$ cat src/rtl/fetch_stage_if.sv
// rtl/fetch_stage_if.sv - fetch_stage signal bundle: redirect, decode and imem handshake (FETCH_MISALIGN_EN adds MisalignF)
interface fetch_stage_if;
  logic        PCSrcE;
  logic [31:0] PCTargetE;
  logic        StallD;
  logic        imem_req;
  logic [31:0] imem_addr;
  logic        imem_ready;
  logic        imem_rvalid;
  logic [31:0] imem_rdata;
  logic [31:0] InstrD;
  logic [31:0] PCD;
  logic [31:0] PCPlus4D;
  logic        ValidD;
`ifdef FETCH_MISALIGN_EN
  logic        MisalignF;

  modport master (
    input  PCSrcE, PCTargetE, StallD, imem_ready, imem_rvalid, imem_rdata,
    output imem_req, imem_addr, InstrD, PCD, PCPlus4D, ValidD, MisalignF
  );

  modport slave (
    output PCSrcE, PCTargetE, StallD, imem_ready, imem_rvalid, imem_rdata,
    input  imem_req, imem_addr, InstrD, PCD, PCPlus4D, ValidD, MisalignF
  );
`else
  modport master (
    input  PCSrcE, PCTargetE, StallD, imem_ready, imem_rvalid, imem_rdata,
    output imem_req, imem_addr, InstrD, PCD, PCPlus4D, ValidD
  );

  modport slave (
    output PCSrcE, PCTargetE, StallD, imem_ready, imem_rvalid, imem_rdata,
    input  imem_req, imem_addr, InstrD, PCD, PCPlus4D, ValidD
  );
`endif
endinterface

$ cat src/rtl/fetch_stage.sv
// rtl/fetch_stage.sv - RV32I fetch stage: PC, single-outstanding imem handshake, fetch buffer; optional FETCH_MISALIGN_EN
module fetch_stage #(
  parameter logic [31:0] RESET_PC   = 32'h0000_0000,
  parameter int          FIFO_DEPTH = 2
) (
  input  logic          clk,
  input  logic          reset,
  fetch_stage_if.master bus
);

  localparam int               PTR_W    = (FIFO_DEPTH > 2) ? 2 : 1;
  localparam logic [2:0]       DEPTH_C  = 3'(FIFO_DEPTH);
  localparam logic [PTR_W-1:0] LAST_PTR = PTR_W'(FIFO_DEPTH - 1);
  localparam logic [31:0]      NOP      = 32'h0000_0013;

`ifdef FETCH_MISALIGN_EN
  typedef enum logic [1:0] {S_FETCH, S_WAIT, S_DROP, S_HALT} state_t;
`else
  typedef enum logic [1:0] {S_FETCH, S_WAIT, S_DROP} state_t;
`endif

  state_t           state_q, state_d;
  logic [31:0]      pcf_q, pcf_d;
  logic [31:0]      tag_q, tag_d;
  logic [31:0]      instr_buf_q [FIFO_DEPTH];
  logic [31:0]      pc_buf_q    [FIFO_DEPTH];
  logic [PTR_W-1:0] rd_ptr_q, wr_ptr_q;
  logic [2:0]       count_q;

  logic        valid, push, pop, can_issue, req, accept, outstanding;
  logic [2:0]  occ_next;
  logic [31:0] target;

`ifdef FETCH_MISALIGN_EN
  logic misalign_q, misalign_d;
  logic halt_pend_q, halt_pend_d;
  logic misaligned;

  // Misaligned targets are kept intact so they can be detected
  assign target      = bus.PCTargetE;
  assign misaligned  = |bus.PCTargetE[1:0];
  assign outstanding = (state_q == S_WAIT) || (state_q == S_DROP) ||
                       ((state_q == S_HALT) && halt_pend_q);
`else
  assign target      = {bus.PCTargetE[31:2], 2'b00};
  assign outstanding = (state_q == S_WAIT) || (state_q == S_DROP);
`endif

  // Handshake and buffer control; a redirect suppresses push, pop and issue
  always_comb begin
    valid     = (count_q != 3'd0);
    pop       = valid && !bus.StallD && !bus.PCSrcE;
    push      = (state_q == S_WAIT) && bus.imem_rvalid && !bus.PCSrcE;
    can_issue = (state_q == S_FETCH) || ((state_q == S_WAIT) && bus.imem_rvalid);
    occ_next  = count_q + {2'b00, push} - {2'b00, pop};
    req       = !reset && !bus.PCSrcE && can_issue && (occ_next < DEPTH_C);
    accept    = req && bus.imem_ready;
  end

  // Next state, next PC and request tag
  always_comb begin
    state_d = state_q;
    pcf_d   = pcf_q;
    tag_d   = tag_q;
`ifdef FETCH_MISALIGN_EN
    misalign_d  = misalign_q;
    halt_pend_d = halt_pend_q;
`endif
    if (bus.PCSrcE) begin
      state_d = (outstanding && !bus.imem_rvalid) ? S_DROP : S_FETCH;
      pcf_d   = target;
`ifdef FETCH_MISALIGN_EN
      misalign_d  = misaligned;
      halt_pend_d = 1'b0;
      if (misaligned) begin
        // Remember an unanswered request so leaving HALT can still drop it
        state_d     = S_HALT;
        pcf_d       = pcf_q;
        halt_pend_d = outstanding && !bus.imem_rvalid;
      end
`endif
    end else begin
      if (accept) begin
        pcf_d = pcf_q + 32'd4;
        tag_d = pcf_q;
      end
      case (state_q)
        S_FETCH: if (accept) state_d = S_WAIT;
        S_WAIT:  if (bus.imem_rvalid) state_d = accept ? S_WAIT : S_FETCH;
        S_DROP:  if (bus.imem_rvalid) state_d = S_FETCH;
`ifdef FETCH_MISALIGN_EN
        S_HALT:  if (bus.imem_rvalid) halt_pend_d = 1'b0;
`endif
        default: state_d = S_FETCH;
      endcase
    end
  end

  // FSM, PC and tag registers
  always_ff @(posedge clk or posedge reset) begin
    if (reset) begin
      state_q <= S_FETCH;
      pcf_q   <= RESET_PC;
      tag_q   <= RESET_PC;
`ifdef FETCH_MISALIGN_EN
      misalign_q  <= 1'b0;
      halt_pend_q <= 1'b0;
`endif
    end else begin
      state_q <= state_d;
      pcf_q   <= pcf_d;
      tag_q   <= tag_d;
`ifdef FETCH_MISALIGN_EN
      misalign_q  <= misalign_d;
      halt_pend_q <= halt_pend_d;
`endif
    end
  end

  // Buffer pointers and occupancy; a redirect empties the buffer
  always_ff @(posedge clk or posedge reset) begin
    if (reset) begin
      rd_ptr_q <= '0;
      wr_ptr_q <= '0;
      count_q  <= 3'd0;
    end else if (bus.PCSrcE) begin
      rd_ptr_q <= '0;
      wr_ptr_q <= '0;
      count_q  <= 3'd0;
    end else begin
      if (push) wr_ptr_q <= (wr_ptr_q == LAST_PTR) ? '0 : wr_ptr_q + PTR_W'(1);
      if (pop)  rd_ptr_q <= (rd_ptr_q == LAST_PTR) ? '0 : rd_ptr_q + PTR_W'(1);
      count_q <= occ_next;
    end
  end

  // Buffer storage; contents are only observed while counted valid
  always_ff @(posedge clk) begin
    if (push) begin
      instr_buf_q[wr_ptr_q] <= bus.imem_rdata;
      pc_buf_q[wr_ptr_q]    <= tag_q;
    end
  end

  assign bus.imem_req  = req;
  assign bus.imem_addr = pcf_q;
  assign bus.ValidD    = valid;
  assign bus.InstrD    = valid ? instr_buf_q[rd_ptr_q] : NOP;
  assign bus.PCD       = valid ? pc_buf_q[rd_ptr_q] : 32'd0;
  assign bus.PCPlus4D  = valid ? pc_buf_q[rd_ptr_q] + 32'd4 : 32'd0;
`ifdef FETCH_MISALIGN_EN
  assign bus.MisalignF = misalign_q;
`endif

endmodule

$ cat src/flat_wrapper.sv
// flat-port wrapper written by rule: the top's interface ports become plain ports
module fetch_stage_flat 
#(
  parameter logic [31:0] RESET_PC   = 32'h0000_0000,
  parameter int          FIFO_DEPTH = 2
)
  (clk, reset, bus_PCSrcE, bus_PCTargetE, bus_StallD, bus_imem_ready, bus_imem_rvalid, bus_imem_rdata, bus_imem_req, bus_imem_addr, bus_InstrD, bus_PCD, bus_PCPlus4D, bus_ValidD);
  fetch_stage_if bus_i ();
  input  logic clk;
  input  logic reset;
  input wire logic [$bits(bus_i.PCSrcE)-1:0] bus_PCSrcE;
  input wire logic [$bits(bus_i.PCTargetE)-1:0] bus_PCTargetE;
  input wire logic [$bits(bus_i.StallD)-1:0] bus_StallD;
  input wire logic [$bits(bus_i.imem_ready)-1:0] bus_imem_ready;
  input wire logic [$bits(bus_i.imem_rvalid)-1:0] bus_imem_rvalid;
  input wire logic [$bits(bus_i.imem_rdata)-1:0] bus_imem_rdata;
  output wire logic [$bits(bus_i.imem_req)-1:0] bus_imem_req;
  output wire logic [$bits(bus_i.imem_addr)-1:0] bus_imem_addr;
  output wire logic [$bits(bus_i.InstrD)-1:0] bus_InstrD;
  output wire logic [$bits(bus_i.PCD)-1:0] bus_PCD;
  output wire logic [$bits(bus_i.PCPlus4D)-1:0] bus_PCPlus4D;
  output wire logic [$bits(bus_i.ValidD)-1:0] bus_ValidD;
  assign bus_i.PCSrcE = bus_PCSrcE;
  assign bus_i.PCTargetE = bus_PCTargetE;
  assign bus_i.StallD = bus_StallD;
  assign bus_i.imem_ready = bus_imem_ready;
  assign bus_i.imem_rvalid = bus_imem_rvalid;
  assign bus_i.imem_rdata = bus_imem_rdata;
  assign bus_imem_req = bus_i.imem_req;
  assign bus_imem_addr = bus_i.imem_addr;
  assign bus_InstrD = bus_i.InstrD;
  assign bus_PCD = bus_i.PCD;
  assign bus_PCPlus4D = bus_i.PCPlus4D;
  assign bus_ValidD = bus_i.ValidD;
  fetch_stage #(.RESET_PC(RESET_PC), .FIFO_DEPTH(FIFO_DEPTH)) u_core (.clk(clk), .reset(reset), .bus(bus_i));
endmodule
$ cat config.mk
export PLATFORM = asap7
export DESIGN_NAME = fetch_stage_flat
export DESIGN_NICKNAME = d
export VERILOG_FILES = /design/src/rtl/fetch_stage_if.sv /design/src/rtl/fetch_stage.sv /design/src/flat_wrapper.sv
export SDC_FILE = /design/constraint.sdc
export NUM_CORES = 1
export LEC_CHECK = 0
export ABC_AREA = 0
export BUFFER_PORTS_ARGS = -buffer_cell BUFx2_ASAP7_75t_R
export CORE_MARGIN = 0.5
export CORE_UTILIZATION = 57
export CORNER = TC
export DETAILED_ROUTE_END_ITERATION = 6
export PLACE_DENSITY = 0.93
export SLEW_MARGIN = 20
export SYNTH_ARGS = -nofsm -noshare
export SYNTH_HDL_FRONTEND = slang
export SYNTH_SLANG_ARGS = --single-unit
$ cat constraint.sdc
# times in ps, capacitances in fF
create_clock -name clk -period 580 [get_ports clk]
set_input_delay 58 -clock clk [delete_from_list [all_inputs] [get_ports clk]]
set_output_delay 58 -clock clk [all_outputs]
set_load 0.5 [all_outputs]
Word-level counts from Yosys, hierarchy flattened
Memory sizes are Yosys's and may differ from the RTL's.
Index checks and enable logic that the tools add are counted.

word-level totals
  memories kept = 2
  register bits = 71
  output and inout bits = 130
  word-level logic and storage cells = 64
  memory bits (writable) = 128
  bits of input ports = 70

operators by class
  magnitude comparators = 1
  multiplexer cells = 21
  add/subtract/negate cells = 6
  bitwise gates (word level) = 1
  reduce and logical (&&, ||, !) cells = 22
  equality and inequality tests = 5

memories
  memory              depth  width  rd ports  clocked after memory_dff  write ports  line               RTL
  u_core.instr_buf_q  2      32     1         0                         1            fetch_stage.sv:25  logic [31:0] instr_buf_q [FIFO_DEPTH];
  u_core.pc_buf_q     2      32     1         0                         1            fetch_stage.sv:26  logic [31:0] pc_buf_q [FIFO_DEPTH];

operators by type and width
  cell                     count
  $mux W32                 5
  $add A32 B3 Y32 const B  2
  $mux W2                  5
  $logic_and A1 B1 Y1      9
  $mux W1                  9
  $ne A3 B3 Y1 const B     2
  $pmux W2 S3              1
  $reduce_bool A2 Y1       3
  $logic_not A1 Y1         4
  $add A3 B1 Y3            1
  $lt A3 B2 Y1 const B     1
  $mux W3                  1
  $ne A3 B2 Y1 const B     1
  $reduce_and A3 Y1        1
  $reduce_bool A3 Y1       1
  $sub A3 B1 Y3            1
  $add A1 B1 Y1 const B    2
  $eq A2 B1 Y1 const B     1
  $eq A2 B2 Y1 const B     1
  $logic_not A2 Y1         1
  $logic_or A1 B1 Y1       2
  $reduce_and A2 Y1        1
  $not A1 Y1               1

Depth between registers and ports, before layout
Gate-level depths: netlist of the first run.

  depth after elaboration = 12
  depth in mapped cells = 14
  gate-level depth less buffers = 11

Worst setup path before layout of the first run
Ideal clock, no wire load.

  path kind = register -> register
  start = register u_core.state_q[1]
  end = register u_core.tag_q[20]
  clock period less this slack = 528.9 ps
  stages on the path, launching flop included = 15
  setup slack = 51.1 ps
  arrival time = 510.1 ps
  library setup time = 18.8 ps
  path buffers = 4
  cell sequence = DFFASRHQNx1 INVx1 OR3x1 NOR2x1 BUFx2 BUFx2 AND2x2 FAx1 INVx1 OR5x1 OR3x1 BUFx2 BUFx2 NAND2x1 OA21x2

between the ends
  cells in the longest elaborated chain, start to end = 9
  elaborated cells on any way between the ends = 12

ends and longest elaborated chain
  element                          line                                  RTL
  from (decl)                      fetch_stage.sv:22                     state_t state_q, state_d;
  from (signal assigned)           fetch_stage.sv:110                    state_q <= state_d;
  $eq A2 B1 Y1                     fetch_stage.sv:53, fetch_stage.sv:54
  $logic_and A1 B1 Y1              fetch_stage.sv:53, fetch_stage.sv:54
  $logic_and A1 B1 Y1              fetch_stage.sv:53                     push = (state_q == S_WAIT) && bus.imem_rvalid && !bus.PCSrcE;
  $add A3 B1 Y3                    fetch_stage.sv:55                     occ_next = count_q + {2'b00, push} - {2'b00, pop};
  $sub A3 B1 Y3                    fetch_stage.sv:55
  $lt A3 B2 Y1                     fetch_stage.sv:56                     req = !reset && !bus.PCSrcE && can_issue && (occ_next < DEPTH_C);
  $logic_and A1 B1 Y1 (*)          fetch_stage.sv:56
  $logic_and A1 B1 Y1 (*)          fetch_stage.sv:57                     accept = req && bus.imem_ready;
  $reduce_and A2 Y1 (no line) (*)  n/a
  to (signal assigned)             fetch_stage.sv:112                    tag_q <= tag_d;
  to (decl)                        fetch_stage.sv:24                     logic [31:0] tag_q, tag_d;

Mark *: on every way between the ends. The rest lies on a longest branch, timed or not.
A chain may end at the register's enable or synchronous reset.

Worst setup path in the final report of the first run
  start = register u_core.rd_ptr_q
  end = output port bus_PCPlus4D[21]

between the ends
  cells in the longest elaborated chain, start to end = 3

ends and longest elaborated chain
  element                 line                RTL
  from (decl)             fetch_stage.sv:27   logic [PTR_W-1:0] rd_ptr_q, wr_ptr_q;
  from (signal assigned)  fetch_stage.sv:132  if (pop) rd_ptr_q <= (rd_ptr_q == LAST_PTR) ? '0 : rd_ptr_q + PTR_W'(1);
  $mem_v2 Z2 W32          n/a
  $add A32 B3 Y32         fetch_stage.sv:150  assign bus.PCPlus4D = valid ? pc_buf_q[rd_ptr_q] + 32'd4 : 32'd0;
  $mux W32                fetch_stage.sv:150
  to (decl)               flat_wrapper.sv:21  output wire logic [$bits(bus_i.PCPlus4D)-1:0] bus_PCPlus4D;

No other way between the ends.

==> results.toml, run 1 <==
[grt]
grt_util_all_layers_pct = 12.41
grt_max_degree = 105
grt_pass1_wl_mm = 4.717
grt_pass1_vias = 9950
grt_remaining_overflow = 0

[cells_and_area]
mostFrequentLayoutCell = "BUFx2"
syn_to_final_growth_pct = 18.56
fill_cells = 1132
antenna_cells = 0
seqCellArea_um2 = 61.56
multi_input_area_um2 = 74.01
final_cell_mix = "BUFx2, AO21x1, DFFHQNx1"
finalNonFillerCells = 1510
finish.utilization_pct = 68.11
final_nets = 1450
layout-drive-gt1-share_pct = 37.43

[cts]
cts.sink_count = 191
clock-root-buffer = "BUFx4"
clock_latency_ps = 88
postCtsSetupBuffers = 0
clkTransAtPathRegs_ps = 20
cts.path.max_buffers = 2
cts_tree = "built"
numCtsBuffers = 17
htree_levels = 4

[routing]
m4_length_um = 418
first_pass_iters = 4
drtIter0Drc = 302
wirelength_mm = 2.987
m3_length_mm = 1.437
wl_per_cell_um = 1.978
routed_via_density = 7.308
drc_errors = 0
ant_nets = 0
num_vias = 11040
wl_m2_mm = 1.066

[place]
placed_cells = 1429
gp_congestion = 0.5850
portBuffers = 191
preCtsSetupSlack_ps = 60.66
dp_hpwl_mm = 2.081

[yosys]
synth_cell_type_count = 36
netlist_instances = 1117
synth_area_leaders = "DFFHQNx1, DFFASRHQNx1, AO21x1, AND2x2, AOI21x1"
synth_seq_cells = 191
ys.warnings.count = 1
synth_area_um2 = 145.8
post-synth-top-area-cell = "DFFHQNx1"
synth-main-ff-cell = "DFFHQNx1"
yosysSeqAreaShare_pct = 42.22
synth_top_area_share_pct = 24.80
async_flop_share_pct = 35.08
postSynthAreaPerCell_um2 = 0.1305

[critical_path]
rrSetupSlack_ps = 52
path_max_fanout = 104
crit_path_max_incr_delay_ps = 70
r2r_start = "u_core.count_q[1]"
reg2reg_depth = 11
cp_cell_sequence = "BUFx10, OR3x1, OR2x2, AO211x2, OR4x2, OR4x1, NAND2x1, BUFx2"
path_class = "reg -> out"
endpoint_kind = "output pin"
timing.rr.end = "u_core.bus.imem_addr[25]"
critical_path.startpoint_type = "register"
cp.arrival_ps = 504
critPathSlowestCell = "DFFASRHQNx1"
required_ps = 522

[sta]
hold_violations = 0
min_period_ps = 561.6
max_freq_mhz = 1781
final.setup.worst_slack_ps = 18.38
skew_ps = 7.778
relSlewSlack_pct = 38.29
slew_viol_final = 0
rsz0062_at_grt = "false"
finalSetupViolations = 0
min_period_over_period_pct = 96.83
tns_ps = 0
tightest_slew_ps = 197.5

[floorplanning]
die_w_um = 16.99
core_um2 = 253.8
num_rows = 59
die-area_um2 = 288.7
initial_core_util_pct = 57.45
io_pins = 200
fp.dieH_um = 16.99

[outcome]
outcome = "finished clean"

[pwr]
powerDensity_nw_per_um2 = 11130
peakVddDrop_uv = 5877
p_leak_nw = 144.7

[worst_hold_path]
whs_path_depth = 4
min_to = "u_core.bus.imem_addr[23]"
hold_path.class = "in -> reg"
hold_start = "bus_PCTargetE[23]"

[run]
cap_violations = 0
-- stage by stage --
| step | hold WS [ps] | cell area [um2] | total power (W) |
|---|---|---|---|
| final | 3.328 | 172.8 | 0.001925 |
| after global routing | 0.001513 | 172.8 | 0.001984 |
| after CTS | 0.3760 | 172.6 | 0.001920 |
| after detailed placement | 52.12 | 161.7 | 0.001574 |
| after global placement | 51.38 | 161.7 | 0.001558 |
| after floorplan | 50.25 | 148.9 | 0.001385 |
-- worst max path at each step --
stage / endpoint / from / depth (start not counted)
floorplan: u_core.tag_q[20] / u_core.state_q[1] / 14
global placement: u_core.bus.imem_addr[20] / u_core.count_q[1] / 11
detailed placement: u_core.bus.imem_addr[20] / u_core.count_q[1] / 11
CTS: bus_PCPlus4D[21] / u_core.rd_ptr_q / 8
global route: bus_PCPlus4D[21] / u_core.rd_ptr_q / 8
finish: bus_PCPlus4D[21] / u_core.rd_ptr_q / 8
-- cell type report --
type,instances,share of cell area (%)
Clock inverter,13,1.923
Tap cell,118,1.991
Sequential cell,191,35.61
Timing Repair Buffer,258,11.20
Inverter,84,2.151
Clock buffer,19,2.455
Tie cell,73,1.847
Multi-Input combinational cell,754,42.82
-- kinds of logic (layout without fill, tap and decap cells) --
| family | Yosys count | in the layout | share of synthesized area (%) |
|---|---|---|---|
| simple gates | 412 | 412 | 25.47 |
| compound gates | 319 | 319 | 22.72 |
| flops | 191 | 191 | 42.22 |
| buf+inv | 170 | 374 | 6.961 |
| xor+xnor | 22 | 22 | 2.420 |
| other cells | 2 | 73 | 0.06001 |
| fa+ha+maj | 1 | 1 | 0.1400 |
-- sequential cells by signal, summed over array words and instances (netlist names) --
name	count
u_core.rd_ptr_q	1
u_core.instr_buf_q	64
u_core.pc_buf_q	60
u_core.bus.imem_addr	30
u_core.state_q	2
u_core.wr_ptr_q	1
u_core.tag_q	30
u_core.count_q	3
-- where the power goes --
group | leakage, nW | switching [W] | total (W) | internal (W)
clock network | 8.86 | 0.000173 | 0.000348 | 0.000175
registers | 39.4 | 0.000110 | 0.000688 | 0.000578
logic | 96.5 | 0.000409 | 0.000889 | 0.000480
-- synth_stat cells (8+ instances only) --
library cell  count
AND2x2           96
AND3x1           65
AO21x1          134
AO32x1           12
AOI21x1          62
BUFx2            81
DFFASRHQNx1      67
DFFHQNx1        124
INVx1            83
NAND2x1          79
NOR2x1           81
OA211x2          36
OA21x2           52
OR2x2            16
OR3x1            35
OR4x1            19
OR5x1             8
XNOR2x2          15
-- worst max-delay path, delay by kind of cell (launching register included) --
family,cells,cell delay (ps)
simple gates,5,215
buf+inv,2,68
compound gates,1,41
flops,1,70
-- repair_timing --
| action | CTS | global route |
|---|---|---|
| gates resized for setup | 0 | 1 |
| hold endpoints to repair | 86 | 3 |
| hold buffers | 46 | 3 |
| endpoints found under the setup margin | 0 | 1 |
-- routing by layer --
metal  GRT usage (%)  up-vias  share of wire, %
M6                 0        0                 0
M5             2.403        0               2.2
M1                 -     4222                 -
M2             31.23     5812                36
M3             24.42      899                48
M7                 0        -                 0
M4             2.889      102                14
Power figures use the tool's default switching activity.
==> inputs of run 2 (changes only) <==
- CORE_ASPECT_RATIO: unset -> 0.5
- CTS_BUF_LIST: unset -> BUFx4_ASAP7_75t_R BUFx8_ASAP7_75t_R BUFx16f_ASAP7_75t_R
==> results.toml, run 2 (synthesized netlist as in run 1, its figures left out) <==
[worst_hold_path]
hold_path.class = "in -> async"

[cells_and_area]
mostFrequentLayoutCell = "BUFx2"
fill_cells = 1162
fin_area_um2 = 170.8
multi_input_area_um2 = 73.99
final_cell_mix = "BUFx2, AO21x1, DFFHQNx1"
layout-drive-gt1-share_pct = 36.95
top_register = "u_core.instr_buf_q"
antenna_cells = 0
largest_register_ffs = 64
final_nets = 1441
syn_to_final_growth_pct = 17.19
reg_top3 = "u_core.instr_buf_q (64), u_core.pc_buf_q (60)"
finish.utilization_pct = 68.37
finalNonFillerCells = 1465
seqCellArea_um2 = 61.56

[cts]
clkTransAtPathRegs_ps = 15
numCtsBuffers = 17
cts_tree = "built"
clock_latency_ps = 82
cts.path.max_buffers = 2
cts.sink_count = 191
clock-root-buffer = "BUFx8"
htree_levels = 4

[sta]
finalSetupViolations = 0
max_freq_mhz = 1852
skew_ps = 9.167
whs_ps = 3.651
relSlewSlack_pct = 40.60
hold_violations = 0
min_period_ps = 539.9
tns_ps = 0
tightest_slew_ps = 190.1
min_period_over_period_pct = 93.09
slew_viol_final = 0
rsz0062_at_grt = "false"

[routing]
m4_length_um = 326
first_pass_iters = 4
num_vias = 11110
drc_errors = 0
wl_m2_mm = 1.105
wirelength_mm = 3.022
routed_via_density = 7.581
drtIter0Drc = 254
m3_length_mm = 1.461
wl_per_cell_um = 2.063
ant_nets = 0

[floorplanning]
initial_core_util_pct = 58.34
io_pins = 200
die-area_um2 = 290.7
num_rows = 41
fp.dieH_um = 12.31
die_w_um = 23.62
core_um2 = 249.9

[pwr]
clkPwrFrac_pct = 19.4
power_frac_comb_pct = 45.3
internal-power_w = 0.001271
seqPwrFrac_pct = 35.3
p_leak_nw = 145.1
p_sw_share_pct = 35.12
p_switching_w = 0.0006879
peakVddDrop_uv = 5207
powerDensity_nw_per_um2 = 11470

[critical_path]
required_ps = 651
path_depth = 12
r2r_start = "u_core.count_q[1]"
startpoint = "u_core.count_q[1]"
cp_cell_sequence = "AND3x1, NOR2x1, AO21x1, AND2x2, FAx1, INVx1, OR5x1, OR3x1, BUFx6f, OR3x1, AO32x1, AO21x2"
cpMostUsedCell = "OR3x1"
reg2reg_depth = 12
critPathBufInv = 2
critPathSlowestCell = "DFFASRHQNx1"
cp.arrival_ps = 611
path_class = "reg -> reg"
endpoint_kind = "register"
critPathTopFamily = "simple AND/OR/NAND/NOR gates"
crit_path_max_incr_delay_ps = 72
path_max_fanout = 32
critical_path.startpoint_type = "register"

[grt]
grt_remaining_overflow = 0
grt_pass1_vias = 10210
grt_pass1_wl_mm = 4.850
grt_util_all_layers_pct = 12.78
grt_max_degree = 65

[place]
dp_hpwl_mm = 2.146
place_area_um2 = 160.5
placed_cells = 1393
gp_congestion = 0.5708
portBuffers = 191

[outcome]
outcome = "finished clean"

[run]
cap_violations = 0
run 2: cell count changes in the layout (fill, tap and decap cells not counted), moves of 3 or more:
cell,before,now
BUFx16f,0,16
BUFx2,240,230
INVx4,0,4
BUFx10,17,0
CKINVDCx8,3,0
INVx3,0,4
run 2: final timing paths:
| check | to | slack (ps) |
|---|---|---|
| min in group clk | u_core.instr_buf_q[1][1] | 4 |
| max in group asynchronous | u_core.bus.imem_addr[7] | 442 |
| worst max-delay path | u_core.bus.imem_addr[31] | 40 |
| worst max register to register | u_core.bus.imem_addr[31] | 40 |
| worst min-delay path | u_core.bus.imem_addr[17] | 4 |
| worst min register to register | u_core.pc_buf_q[0][27] | 52 |
run 2: power groups by stage:
stage	Clock (W)	Sequential [W]	Combinational, W
floorplan	0	0.000683	0.000702
global placement	0	0.000697	0.000860
detailed placement	0	0.000701	0.000875
CTS	0.000383	0.000691	0.000881
global route	0.000397	0.000697	0.000929
finish	0.000380	0.000691	0.000888
run 2: final cells by class:
type / instances / area share [%]
Sequential cell: 191 / 36.03
Timing Repair Buffer: 249 / 10.89
Clock inverter: 14 / 1.144
Clock buffer: 18 / 3.166
Tap cell: 82 / 1.400
Tie cell: 73 / 1.869
Multi-Input combinational cell: 754 / 43.31
Inverter: 84 / 2.193
run 2: layer usage:
| layer | global-route usage (%) | part of all wire [%] |
|---|---|---|
| M7 | 0 | 0 |
| M2 | 30.86 | 37 |
| M6 | 0 | 0 |
| M5 | 4.184 | 4.2 |
| M3 | 25.03 | 48 |
| M4 | 2.752 | 11 |
run 2: through the flow:
stage / setup slack [ps] / power [W]
6_report: 40.05 / 0.001959
3_3_place_gp: 57.00 / 0.001558
5_1_grt: 18.78 / 0.002022
3_5_place_dp: 53.48 / 0.001576
4_1_cts: 1.080 / 0.001956
2_1_floorplan: 51.09 / 0.001385
run 2: what timing repair did:
action,4_1_cts,5_1_grt
setup buffers,0,1
setup endpoints to repair,5,5
endpoints found under the hold margin,53,12
hold buffers,32,7
gates resized for setup,1,1
==> inputs of run 3 (changes only) <==
- REMOVE_ABC_BUFFERS: unset -> 1
==> results.toml, run 3 (synthesized netlist as in run 1, its figures left out) <==
[outcome]
outcome = "finished clean"

[critical_path]
timing.rr.end = "u_core.tag_q[12]"
rrSetupSlack_ps = 23
r2r_start = "u_core.count_q[1]"
required_ps = 522
critical_path.startpoint_type = "register"
endpoint_kind = "output pin"
cp_cell_sequence = "BUFx10, AND2x2, AO21x1, OR4x1, OR4x1, OR4x1, NAND2x1, BUFx2"
cpMostUsedCell = "OR4x1"
cp.arrival_ps = 512
critPathSlowestCell = "OR4x1"
path_class = "reg -> out"
path_max_fanout = 104
reg2reg_depth = 11
crit_path_max_incr_delay_ps = 75

[place]
preCtsSetupSlack_ps = 41.42
gp_congestion = 0.5690
portBuffers = 191
placed_cells = 1389
dp_hpwl_mm = 2.163

[routing]
wirelength_mm = 3.127
first_pass_iters = 4
wl_per_cell_um = 2.145
drc_errors = 0
ant_nets = 0
drtIter0Drc = 348
routed_via_density = 7.719
num_vias = 11250

[sta]
max_freq_mhz = 1755
final.setup.worst_slack_ps = 10.29
hold_violations = 0
relSlewSlack_pct = 27.87
min_period_over_period_pct = 98.23
tightest_slew_ps = 230.8
tns_ps = 0
rsz0062_at_grt = "false"
skew_ps = 7.156
min_period_ps = 569.7
slew_viol_final = 0
finalSetupViolations = 0

[floorplanning]
io_pins = 200
initial_core_util_pct = 58.34
die-area_um2 = 290.7
fp.dieH_um = 12.31
core_um2 = 249.9
die_w_um = 23.62
num_rows = 41

[cells_and_area]
final_cell_mix = "BUFx2, AO21x1, DFFHQNx1"
reg_top3 = "u_core.instr_buf_q (64), u_core.pc_buf_q (60)"
top_register = "u_core.instr_buf_q"
final_nets = 1434
largest_register_ffs = 64
layout-drive-gt1-share_pct = 36.63
antenna_cells = 0
syn_to_final_growth_pct = 16.82
finalNonFillerCells = 1458
mostFrequentLayoutCell = "BUFx2"

[pwr]
finalPower_w = 0.001981
powerDensity_nw_per_um2 = 11630
p_leak_nw = 144.9
peakVddDrop_uv = 5233

[grt]
grt_pass1_vias = 10390
grt_util_all_layers_pct = 13.19
grt_remaining_overflow = 0
grt_max_degree = 105
grt_pass1_wl_mm = 4.964

[run]
cap_violations = 0

[cts]
numCtsBuffers = 17
cts.path.max_buffers = 2
htree_levels = 4
postCtsSetupBuffers = 0
clock-root-buffer = "BUFx8"
cts_tree = "built"
clock_latency_ps = 80
cts.sink_count = 191
clkTransAtPathRegs_ps = 15
cts_resized = 0

[worst_hold_path]
hold_path.class = "in -> reg"
min_to = "u_core.instr_buf_q[1][6]"
whs_path_depth = 2
hold_start = "bus_imem_rdata[6]"
[run 3: worst max-delay path by stage]
stage                                    end               from  slack [ps]
finish                      bus_PCPlus4D[21]    u_core.rd_ptr_q          10
CTS                         bus_PCPlus4D[21]    u_core.rd_ptr_q          24
global placement             u_core.tag_q[8]  u_core.count_q[1]          55
global route                bus_PCPlus4D[21]    u_core.rd_ptr_q           7
detailed placement          u_core.tag_q[12]  u_core.count_q[1]          41
floorplan           u_core.bus.imem_addr[20]  u_core.count_q[1]        -241
[run 3: critical path: cells and delay by family, from the launching register on]
kind            cells  cell delay (ps)
buf+inv             2               62
flops               1               68
simple gates        5              238
compound gates      1               36
[run 3: area by class of cell]
cell class | instances | area (um2)
well taps | 82 | 2.391
repair buffers | 242 | 18.08
multi-input cells | 754 | 73.99
fillers | 1126 | 79.56
flip-flops and latches | 191 | 61.56
clock buffers | 23 | 6.284
tie cells | 73 | 3.193
clock inverters | 9 | 1.094
inverters | 84 | 3.718
[run 3: metrics by stage]
stage | hold slack, ps | util (%) | instance area [um2]
global route | 0.1160 | 68.16 | 170.3
global placement | 51.35 | 64.13 | 160.2
floorplan | 50.26 | - | 142.4
finish | 4.253 | 68.16 | 170.3
detailed placement | 51.89 | 64.13 | 160.2
CTS | 0.04110 | 67.93 | 169.7
[run 3: metal layers]
| layer | share of wire [%] | track usage, % | vias to the layer above | wire (um) |
|---|---|---|---|---|
| M1 | - | - | 4190 | - |
| M2 | 35 | 29.96 | 6062 | 1080 |
| M3 | 51 | 27.46 | 823 | 1595 |
| M4 | 11 | 3.086 | 179 | 331 |
| M5 | 3.8 | 3.995 | 0 | 120 |
| M6 | 0 | 0 | 0 | 0 |
| M7 | 0 | 0 | - | 0 |
[run 3: repair_timing]
action | 4_1_cts | 5_1_grt
endpoints found under the setup margin | 0 | 0
hold buffers | 29 | 8
hold endpoints to repair | 44 | 13
[run 3: report_power, final]
group / leakage (nW) / total (W) / internal [W] / switching [W]
sequential: 39.4 / 0.000690 / 0.000581 / 0.000109
combinational: 94.7 / 0.000892 / 0.000478 / 0.000414
clock: 10.9 / 0.000398 / 0.000236 / 0.000163
